[config.mk]
export PLATFORM = ihp-sg13g2
export DESIGN_NAME = pc_fetch_unit
export DESIGN_NICKNAME = d
export VERILOG_FILES = /design/src/rtl/pc_fetch_unit.sv
export SDC_FILE = /design/constraint.sdc
export NUM_CORES = 1
export LEC_CHECK = 0
export ABC_AREA = 0
export CORE_ASPECT_RATIO = 1.5
export CORE_UTILIZATION = 55
export DETAILED_ROUTE_END_ITERATION = 10
export DONT_BUFFER_PORTS = 1
export GPL_ROUTABILITY_DRIVEN = 0
export PLACE_DENSITY_LB_ADDON = 0.2
export SLEW_MARGIN = 25
export SYNTH_ARGS = -nofsm -noshare
export SYNTH_HDL_FRONTEND = slang
export SYNTH_SLANG_ARGS = --single-unit
[constraint.sdc]
create_clock -name clk -period 3.95 [get_ports clk]
set_input_delay 0.1975 -clock clk [delete_from_list [all_inputs] [get_ports clk]]
set_output_delay 0.1975 -clock clk [all_outputs]
set_load 0.005 [all_outputs]
[src/rtl/pc_fetch_unit.sv]
// Fetch front end: holds the architectural PC, fetches over a valid/ready IM port and hands words to decode.
// Optional FETCH_ALIGN_CHK_EN: misaligned next-PC traps into a sticky fault state.
module pc_fetch_unit #(
    parameter logic [31:0] RESET_PC = 32'h0000_3000
) (
    input  logic        clk,
    input  logic        rst,
    input  logic [31:0] npc,
    input  logic        npc_load,
    output logic [31:0] pc,
    output logic        imem_req_valid,
    input  logic        imem_req_ready,
    output logic [31:0] imem_addr,
    input  logic        imem_rsp_valid,
    input  logic [31:0] imem_rsp_data,
    output logic        inst_valid,
    input  logic        inst_ready,
    output logic [31:0] inst,
    output logic [31:0] fetch_cnt,
    output logic        fetch_fault
);

    typedef enum logic [2:0] {
        S_REQ,
        S_WAIT,
        S_HOLD,
        S_EXEC
`ifdef FETCH_ALIGN_CHK_EN
        , S_FAULT
`endif
    } state_t;

    state_t state;
    logic   load_now;

    // npc is only taken when the held instruction has retired (hand-off done or in execute)
    assign load_now  = npc_load && ((state == S_HOLD && inst_ready) || state == S_EXEC);
    assign imem_addr = {pc[31:2], 2'b00};

    always_ff @(posedge clk) begin
        if (rst) begin
            state          <= S_REQ;
            pc             <= RESET_PC;
            inst           <= 32'h0;
            inst_valid     <= 1'b0;
            imem_req_valid <= 1'b1;
            fetch_cnt      <= 32'h0;
            fetch_fault    <= 1'b0;
        end else begin
            case (state)
                S_REQ: begin
                    if (imem_req_ready) begin
                        state          <= S_WAIT;
                        imem_req_valid <= 1'b0;
                    end
                end
                S_WAIT: begin
                    if (imem_rsp_valid) begin
                        inst       <= imem_rsp_data;
                        inst_valid <= 1'b1;
                        state      <= S_HOLD;
                    end
                end
                S_HOLD: begin
                    if (inst_ready) begin
                        fetch_cnt  <= fetch_cnt + 32'd1;
                        inst_valid <= 1'b0;
                        state      <= S_EXEC;
                    end
                end
                default: ;
            endcase

            // Overrides the S_HOLD -> S_EXEC step when retire coincides with the hand-off
            if (load_now) begin
                pc <= npc;
`ifdef FETCH_ALIGN_CHK_EN
                if (npc[1:0] != 2'b00) begin
                    state       <= S_FAULT;
                    fetch_fault <= 1'b1;
                end else
`endif
                begin
                    state          <= S_REQ;
                    imem_req_valid <= 1'b1;
                end
            end
        end
    end

endmodule
==> flow_summary.json, run 1 <==
{
  "status": "finished with violations",
  "failed_checks": "hold timing, fanout limit",
  "n_antenna_cell": 0,
  "grt_pass1_vias": 3529,
  "die_w_um": 136.1,
  "synth_compound_area_frac": 0.08393,
  "start_util": 0.5674,
  "area_growth_pct": 21.58,
  "power_switching_mw": 0.3586,
  "ys_seq_area_frac": 0.5810,
  "tap-cell-count": 0,
  "metal3_usage": 0.1315,
  "grt_overflow": 0,
  "path_common_cell": "buf_1",
  "leakagePower_nw": 350.3,
  "relSlewSlack": 0.8611,
  "dr.pass1.iters": 4,
  "nets": 693,
  "syn_area_per_cell_sq_um": 16.70,
  "endpoint_kind": "register",
  "cp_top_family": "buffers and inverters",
  "die_y_um": 186.6,
  "via_per_inst": 5.583,
  "synth_seq_cells": 100,
  "hpwlAfterDp_um": 12720,
  "root_buffer": "buf_8",
  "slowest_stage": "dlygate4sd3_1",
  "drive_above_1_share": 0.03633,
  "finalNonFillerCells": 633,
  "drc": 0,
  "p_clk_frac": 0.378,
  "worstHoldPathType": "in2reg",
  "antenna_left": 0,
  "postCtsSetupRepairBufs": 0,
  "synth_area_sq_um": 8432,
  "yosys_warnings": 1,
  "gr-usage-metal4": 0.002719,
  "routed_wl_um": 16980,
  "fill_cells": 677,
  "crit_type": "reg2reg",
  "busiest_layer": "Metal2",
  "placed_cells": 562,
  "ir_drop_mv": 5.497,
  "synth_comb_area_leader": "simple AND/OR/NAND/NOR gates",
  "crit_path_max_fanout": 8,
  "cts_sinks": 100,
  "vias": 3534,
  "wire_per_inst_um": 26.82,
  "antenna_found_initial": 0,
  "fmax_mhz": 611.0,
  "grt_pass1_wl_um": 24930,
  "clock_skew_ps": 4.229,
  "cp_cell_sequence": "or2_1, and3_1, buf_1, buf_1, nand2_1, a21oi_1, dlygate4sd3_1",
  "cts_made_buffers": 17,
  "yosys.area_share.simple": 0.2195,
  "whs_ps": -20.54,
  "port_buffers": 0,
  "layout_min_cycle_time_ps": 1637,
  "cts_max_level": 4,
  "post_cts_resized": 0,
  "io_pins": 201,
  "hold_buffers": 28,
  "cts_max_path_buffers": 2,
  "power_per_cell_area_nw_per_um2": 235.4,
  "hold_viol": 9,
  "synth.distinct_cells": 29,
  "synthesis.instances": 505,
  "grt_start_max_net_pins": 74,
  "rsz0062_at_grt": "false",
  "required_ps": 4130,
  "path_buf_inv": 3,
  "p_int_mw": 2.054,
  "drv_fanout": 1,
  "worstSetupStartpointType": "register",
  "crit_arrival_ps": 1810,
  "total_power_mw": 2.413,
  "fp-row-count": 39,
  "drv_cap": 0,
  "tns_ps": 0,
  "critPathMaxStageDelay_ps": 380,
  "synthXorXnorAreaFrac": 0.04132,
  "use_metal2": 0.2360,
  "p_comb_frac": 0.034,
  "finalInstanceArea_sq_um": 10250,
  "fin_crit_sh": 0.4143,
  "clkTransAtPathRegs_ps": 30,
  "postPlaceCellArea_sq_um": 8805,
  "post-route-util": 0.6899,
  "muxShareOfSynthArea": 0.008608,
  "initialDrtViolationCount": 165,
  "final-setup-viol-count": 0,
  "tightest_slew_ps": 348.3,
  "switching_share": 0.1486,
  "die_area_sq_um": 25400,
  "core-area_sq_um": 14860,
  "grt.total_usage": 0.08974,
  "slew_viol_final": 0,
  "tritoncts": "built",
  "p_seq_frac": 0.588,
  "clock_latency_ps": 300
}
[placed cells by master (no fill, tap or decap), types with 3 or more instances in the layout]
master,instances
nor3_1,3
nor2_1,34
xor2_1,17
xnor2_1,7
nor3_2,4
buf_1,24
a21oi_1,70
nand2_1,135
dfrbpq_1,100
tiehi,100
nand4_1,10
o21ai_1,8
inv_1,21
nor4_1,3
or2_1,5
buf_16,16
nand3_1,14
nor2b_1,3
or3_1,4
tielo,3
mux2_1,4
dlygate4sd3_1,36
[routing by layer]
layer	wire (um)	part of all wire
Metal2	9673	0.57
Metal5	0	0
Metal3	7010	0.41
Metal4	291	0.017
[worst reg2reg max path, stage by stage (launching register included)]
cell and delay [ps]:
dfrbpq_1 230, or2_1 130, and3_1 240, buf_1 200
buf_1 190, nand2_1 80, a21oi_1 70, dlygate4sd3_1 380
[flip-flops by register name, indices dropped and copies added, names as in the netlist]
signal / flops
fetch_cnt: 32
imem_req_valid: 1
inst: 32
inst_valid: 1
pc: 32
state: 2
[Yosys cell counts, drive strengths merged]
library cell,n,area share
a21oi,70,0.075
and2,1,0.0011
and3,2,0.0030
buf,62,0.058
dfrbpq,100,0.58
inv,9,0.0058
mux2,4,0.0086
nand2,136,0.12
nand2b,2,0.0022
nand3,14,0.015
nand3b,2,0.0030
nand4,10,0.013
nor2,34,0.029
nor2b,3,0.0032
nor3,7,0.011
nor4,4,0.0065
o21ai,8,0.0086
or2,5,0.0054
or3,4,0.0060
or4,2,0.0034
tiehi,1,0.00086
tielo,1,0.00086
xnor2,7,0.012
xor2,17,0.029
[cell families (layout without fill, tap and decap cells)]
logic type / Yosys count / in the layout
XOR/XNOR: 24 / 24
AO/OA/AOI/OAI: 78 / 78
buffers and inverters: 71 / 98
other: 2 / 103
flip-flops: 100 / 100
AND/OR/NAND/NOR: 226 / 226
multiplexers: 4 / 4
[final cells by class]
type,count,area (sq um),area share
Clock buffer,17,749.3,0.07310
Clock inverter,12,65.32,0.006372
Inverter,9,48.99,0.004779
Multi-Input combinational cell,332,2979,0.2906
Sequential cell,100,4899,0.4779
Tie cell,103,747.5,0.07292
Timing Repair Buffer,60,762.0,0.07434
[power by group through the flow]
stage | logic, mW | registers, mW | clock network [mW]
after floorplan | 0.0565 | 1.42 | 0
after global placement | 0.0511 | 1.43 | 0
after detailed placement | 0.0525 | 1.43 | 0
after CTS | 0.0726 | 1.42 | 0.927
after global routing | 0.0928 | 1.42 | 0.963
final | 0.0818 | 1.42 | 0.912
[final timing paths]
check                              start             to  slack, ps  depth (start not counted)
worst max-delay path            state[0]         pc[25]       2310                          7
worst min-delay path                 rst  fetch_cnt[25]        -20                          1
worst max register to register  state[0]         pc[25]       2310                          7
worst min register to register  inst[26]       inst[26]        310                          2
[per-stage QoR]
| step | hold WS [ps] | setup slack [ps] |
|---|---|---|
| 3_3_place_gp | 289.6 | 2405 |
| 4_1_cts | 0.2857 | 2276 |
| 5_1_grt | 0.04671 | 2172 |
| 3_5_place_dp | 285.8 | 2346 |
| 6_report | -20.54 | 2313 |
| 2_1_floorplan | 285.3 | 2698 |
Power figures use the tool's default switching activity.
==> run 2, diff against run 1 <==
clock period = 1.7 ns   (was 3.95 ns; I/O delays follow)
==> flow_summary.json, run 2 (synthesized netlist as in run 1, its figures left out) <==
{
  "status": "finished with violations",
  "failed_checks": "fanout limit",
  "grt_pass1_vias": 3793,
  "regToRegSetupSlack_ps": 90,
  "leakagePower_nw": 320.5,
  "power_switching_mw": 0.8631,
  "wire_per_inst_um": 28.35,
  "min_to": "state[0]",
  "grt_pass1_wl_um": 28390,
  "worstHoldPathType": "in2reg",
  "relSlewSlack": 0.8565,
  "reg_top3": "fetch_cnt x32, inst x32, pc x32",
  "p_seq_frac": 0.581,
  "via_per_inst": 5.731,
  "hold_viol": 0,
  "dr.pass1.iters": 4,
  "finalInstanceArea_sq_um": 11120,
  "core-area_sq_um": 14860,
  "gr-usage-metal4": 0.007796,
  "grt_overflow": 0,
  "reg2reg_depth": 8,
  "layout_min_cycle_time_ps": 1608,
  "finalNonFillerCells": 695,
  "p_int_mw": 4.814,
  "r2r-start": "fetch_cnt[1]",
  "crit_arrival_ps": 1780,
  "hpwlAfterDp_um": 12820,
  "p_clk_frac": 0.373,
  "busiest_layer": "Metal2",
  "io_pins": 201,
  "worstSetupStartpointType": "register",
  "postPlaceCellArea_sq_um": 8880,
  "drive_above_1_share": 0.04173,
  "switching_share": 0.1520,
  "power_per_cell_area_nw_per_um2": 510.6,
  "crit_type": "reg2reg",
  "layout_common_cells": "135 x nand2_1, 100 x dfrbpq_1, 100 x tiehi, 79 x dlygate4sd3_1, 70 x a21oi_1",
  "nets": 755,
  "fill_cells": 601,
  "drv_fanout": 1,
  "crit_path_max_fanout": 7,
  "tap-cell-count": 0,
  "start_util": 0.5674,
  "layout.cells.most_common": "nand2_1",
  "whs_ps": 21.59,
  "required_ps": 1870,
  "area_growth_pct": 31.89,
  "tightest_slew_ps": 359.7,
  "n_antenna_cell": 0,
  "final-setup-viol-count": 0,
  "die_w_um": 136.1,
  "fp-row-count": 39,
  "root_buffer": "buf_8",
  "routed_wl_um": 19710,
  "hold_depth": 4,
  "endpoint_kind": "register",
  "initialDrtViolationCount": 228,
  "tritoncts": "built",
  "cts_sinks": 100,
  "reg2reg_to": "fetch_cnt[27]",
  "clkTransAtPathRegs_ps": 30,
  "fin_crit_sh": 0.9457,
  "metal3_usage": 0.1398,
  "slew_viol_final": 0,
  "p_comb_frac": 0.046,
  "use_metal2": 0.2766,
  "grt_start_max_net_pins": 78,
  "holdCritStartpoint": "imem_req_ready",
  "placed_cells": 572,
  "cts_made_buffers": 17,
  "rsz0062_at_grt": "false",
  "clock_latency_ps": 290,
  "cts_max_level": 4,
  "vias": 3983,
  "grt.total_usage": 0.1022,
  "ir_drop_mv": 6.514,
  "drc": 0,
  "tns_ps": 0,
  "fmax_mhz": 622.0,
  "die_y_um": 186.6,
  "drv_cap": 0,
  "clock_skew_ps": 3.934,
  "cts_max_path_buffers": 2,
  "antenna_left": 0,
  "antenna_found_initial": 0,
  "die_area_sq_um": 25400,
  "port_buffers": 0
}
## run 2: changes by cell type in the layout (fill, tap and decap cells not counted), sizes merged
cell	before	now
buf	41	60
dlygate4sd3	36	79
## run 2: worst max path at each step
stage | startpoint | endpoint | slack [ps] | cells past startpoint
after floorplan | state[1] | fetch_cnt[31] | 450 | 7
after global placement | fetch_cnt[1] | fetch_cnt[18] | 300 | 5
after detailed placement | fetch_cnt[1] | fetch_cnt[19] | 240 | 5
after CTS | rst | fetch_cnt[29] | 30 | 3
after global routing | fetch_cnt[6] | fetch_cnt[27] | 9 | 8
final | fetch_cnt[1] | fetch_cnt[27] | 90 | 8
## run 2: what timing repair did
action	4_1_cts	5_1_grt
setup buffers	0	2
hold buffers	78	1
endpoints found under the setup margin	0	6
gates resized for setup	0	3
hold endpoints to repair	100	1
## run 2: per-stage QoR
| stage | total power, mW | worst slack [ps] | utilization |
|---|---|---|---|
| CTS | 5.689 | 25.51 | 0.7381 |
| global placement | 3.447 | 303.9 | 0.5976 |
| detailed placement | 3.453 | 241.3 | 0.5976 |
| finish | 5.678 | 92.36 | 0.7484 |
| floorplan | 3.439 | 447.6 | - |
| global route | 5.815 | 8.690 | 0.7484 |
## run 2: per-layer routing
layer / wire, um / up-vias
Metal4: 766 / 6
Metal2: 11250 / 1876
Metal3: 7682 / 133
Metal5: 12 / -
Metal1: - / 1968
## run 2: worst max-delay path, cell delays in order, from the launching register on
cell and delay, ps:
dfrbpq_1 250, nand4_1 150, buf_2 120, nor3_2 150
nand3_1 120, buf_1 160, xnor2_1 120, nor2_1 50
dlygate4sd3_1 360
## run 2: cell type report
type	instances	area [sq um]	area share
clock buffer	17	749.3	0.06738
multi-input combinational	332	2997	0.2695
clock inverter	12	65.32	0.005874
timing repair buffer	122	1613	0.1450
inverter	9	48.99	0.004405
tie	103	747.5	0.06722
sequential	100	4899	0.4405
## run 2: power by group through the flow
stage / clock network, mW / registers [mW] / logic [mW]
finish: 2.12 / 3.30 / 0.261
global route: 2.23 / 3.30 / 0.287
CTS: 2.15 / 3.30 / 0.236
detailed placement: 0 / 3.33 / 0.125
global placement: 0 / 3.33 / 0.121
floorplan: 0 / 3.31 / 0.131
==> run 3, diff against run 2 <==
CORE_ASPECT_RATIO = 0.8   (was 1.5)
==> flow_summary.json, run 3 (synthesized netlist as in run 1, its figures left out) <==
{
  "cts_sinks": 100,
  "hpwlAfterDp_um": 12410,
  "root_buffer": "buf_4",
  "start_util": 0.5783,
  "port_buffers": 0,
  "area_growth_pct": 31.81,
  "switching_share": 0.1579,
  "routed_wl_um": 19990,
  "nets": 778,
  "slowest_stage": "dlygate4sd3_1",
  "clkTransAtPathRegs_ps": 40,
  "p_comb_frac": 0.059,
  "placed_cells": 566,
  "power_switching_mw": 0.7756,
  "hold_viol": 0,
  "vias": 3989,
  "drive_above_1_share": 0.04875,
  "cts_max_path_buffers": 2,
  "finalNonFillerCells": 718,
  "ir_drop_mv": 3.318,
  "r2r-start": "fetch_cnt[9]",
  "fp-row-count": 28,
  "hold_depth": 3,
  "cp_cell_sequence": "nand3_1, nor4_2, nand4_1, xor2_1, nor2_1, dlygate4sd3_1",
  "crit_arrival_ps": 1820,
  "clock_latency_ps": 340,
  "status": "finished with violations",
  "io_pins": 201,
  "tightest_slew_ps": 378.7,
  "tns_ps": 0,
  "grt.total_usage": 0.1039,
  "grt_overflow": 0,
  "failed_checks": "fanout limit",
  "drc": 0,
  "initialDrtViolationCount": 391,
  "leakagePower_nw": 294.0,
  "antenna_left": 0,
  "crit_end": "fetch_cnt[25]",
  "antenna_found_initial": 0,
  "critPathMaxStageDelay_ps": 400,
  "drv_fanout": 1,
  "reg2reg_depth": 6,
  "drv_cap": 0,
  "worstSetupStartpointType": "register",
  "required_ps": 1920,
  "die_area_sq_um": 25280,
  "layout_common_cells": "135 x nand2_1, 100 x tiehi, 99 x dfrbpq_1, 98 x dlygate4sd3_1, 70 x a21oi_1",
  "grt_pass1_wl_um": 29670,
  "die_w_um": 173.4,
  "endpoint_kind": "register",
  "tritoncts": "built",
  "clock_skew_ps": 6.343,
  "critPathLaunch": "fetch_cnt[9]",
  "dr.pass1.iters": 4,
  "grt_start_max_net_pins": 70,
  "final-setup-viol-count": 0,
  "n_antenna_cell": 0,
  "p_seq_frac": 0.670,
  "wire_per_inst_um": 27.83,
  "core-area_sq_um": 14580,
  "power_per_cell_area_nw_per_um2": 441.9,
  "crit_type": "reg2reg",
  "die_y_um": 145.7,
  "crit_path_max_fanout": 6,
  "p_clk_frac": 0.271,
  "tap-cell-count": 0,
  "worstHoldPathType": "in2reg",
  "reg_top3": "fetch_cnt x32, inst x32, pc x32",
  "relSlewSlack": 0.8490,
  "layout_min_cycle_time_ps": 1602,
  "slew_viol_final": 0,
  "cts_max_level": 4,
  "pre_cts_ws_ps": 202.6,
  "grt_pass1_vias": 3967,
  "cts_made_buffers": 17,
  "layout.cells.most_common": "nand2_1",
  "setup_slack_ps": 97.51,
  "reg2reg_to": "fetch_cnt[25]",
  "total_power_mw": 4.911,
  "fin_crit_sh": 0.9426,
  "fmax_mhz": 624.0,
  "regToRegSetupSlack_ps": 100,
  "whs_ps": 26.39,
  "p_int_mw": 4.136,
  "via_per_inst": 5.556
}
[run 3: cell count changes in the layout (fill, tap and decap cells not counted)]
cell / before / now
dlygate4sd3_1: 79 / 98
buf_16: 16 / 0
buf_8: 1 / 16
buf_2: 2 / 7
buf_1: 40 / 39
buf_4: 1 / 2
dfrbpq_1: 100 / 99
dfrbpq_2: 0 / 1
[run 3: stage by stage]
stage / util / cell area [sq um]
after global placement: 0.6069 / 8849
after detailed placement: 0.6069 / 8849
after global routing: 0.7622 / 11110
after CTS: 0.7480 / 10910
final: 0.7622 / 11110
after floorplan: - / 9165
[run 3: layout make-up]
type	count	area, sq um
sequential	100	4901
timing repair buffer	145	1961
clock buffer	17	391.9
fill	593	3467
tie	103	747.5
inverter	9	48.99
clock inverter	12	65.32
multi-input combinational	332	2997
[run 3: worst max-delay path, delay by kind of cell (launching register included)]
| kind | cells | cell delay [ps] |
|---|---|---|
| buf+inv | 1 | 400 |
| xor+xnor | 1 | 130 |
| simple gates | 4 | 710 |
| flops | 1 | 260 |
[run 3: how the worst min path moves through the flow]
stage | start | endpoint | slack (ps)
2_1_floorplan | imem_rsp_data[0] | inst[0] | 190
3_3_place_gp | rst | pc[22] | 170
3_5_place_dp | rst | pc[22] | 170
4_1_cts | inst_ready | fetch_cnt[0] | 10
5_1_grt | npc_load | pc[4] | 2
6_report | npc_load | pc[4] | 30
[run 3: power by group through the flow]
stage                     clock (mW)  sequential (mW)  combinational [mW]
after CTS                       1.35             3.29               0.263
after floorplan                    0             3.31               0.131
after detailed placement           0             3.33               0.127
after global placement             0             3.33               0.122
after global routing            1.45             3.29               0.316
final                           1.33             3.29               0.290
[run 3: timing repair]
| action | 4_1_cts | 5_1_grt |
|---|---|---|
| setup buffers | 0 | 12 |
| setup endpoints to repair | 0 | 9 |
| endpoints found under the hold margin | 100 | 0 |
| resized for setup | 0 | 6 |
| hold buffers | 98 | 0 |
[run 3: layer usage]
| layer | global-route usage | routed length (um) | up-vias | share of wire |
|---|---|---|---|---|
| Metal2 | 0.2777 | 11130 | 1875 | 0.56 |
| Metal4 | 0.0005379 | 612 | 0 | 0.031 |
| Metal3 | 0.1527 | 8246 | 100 | 0.41 |
| Metal5 | 0 | 0 | - | 0 |
| Metal1 | - | - | 2014 | - |
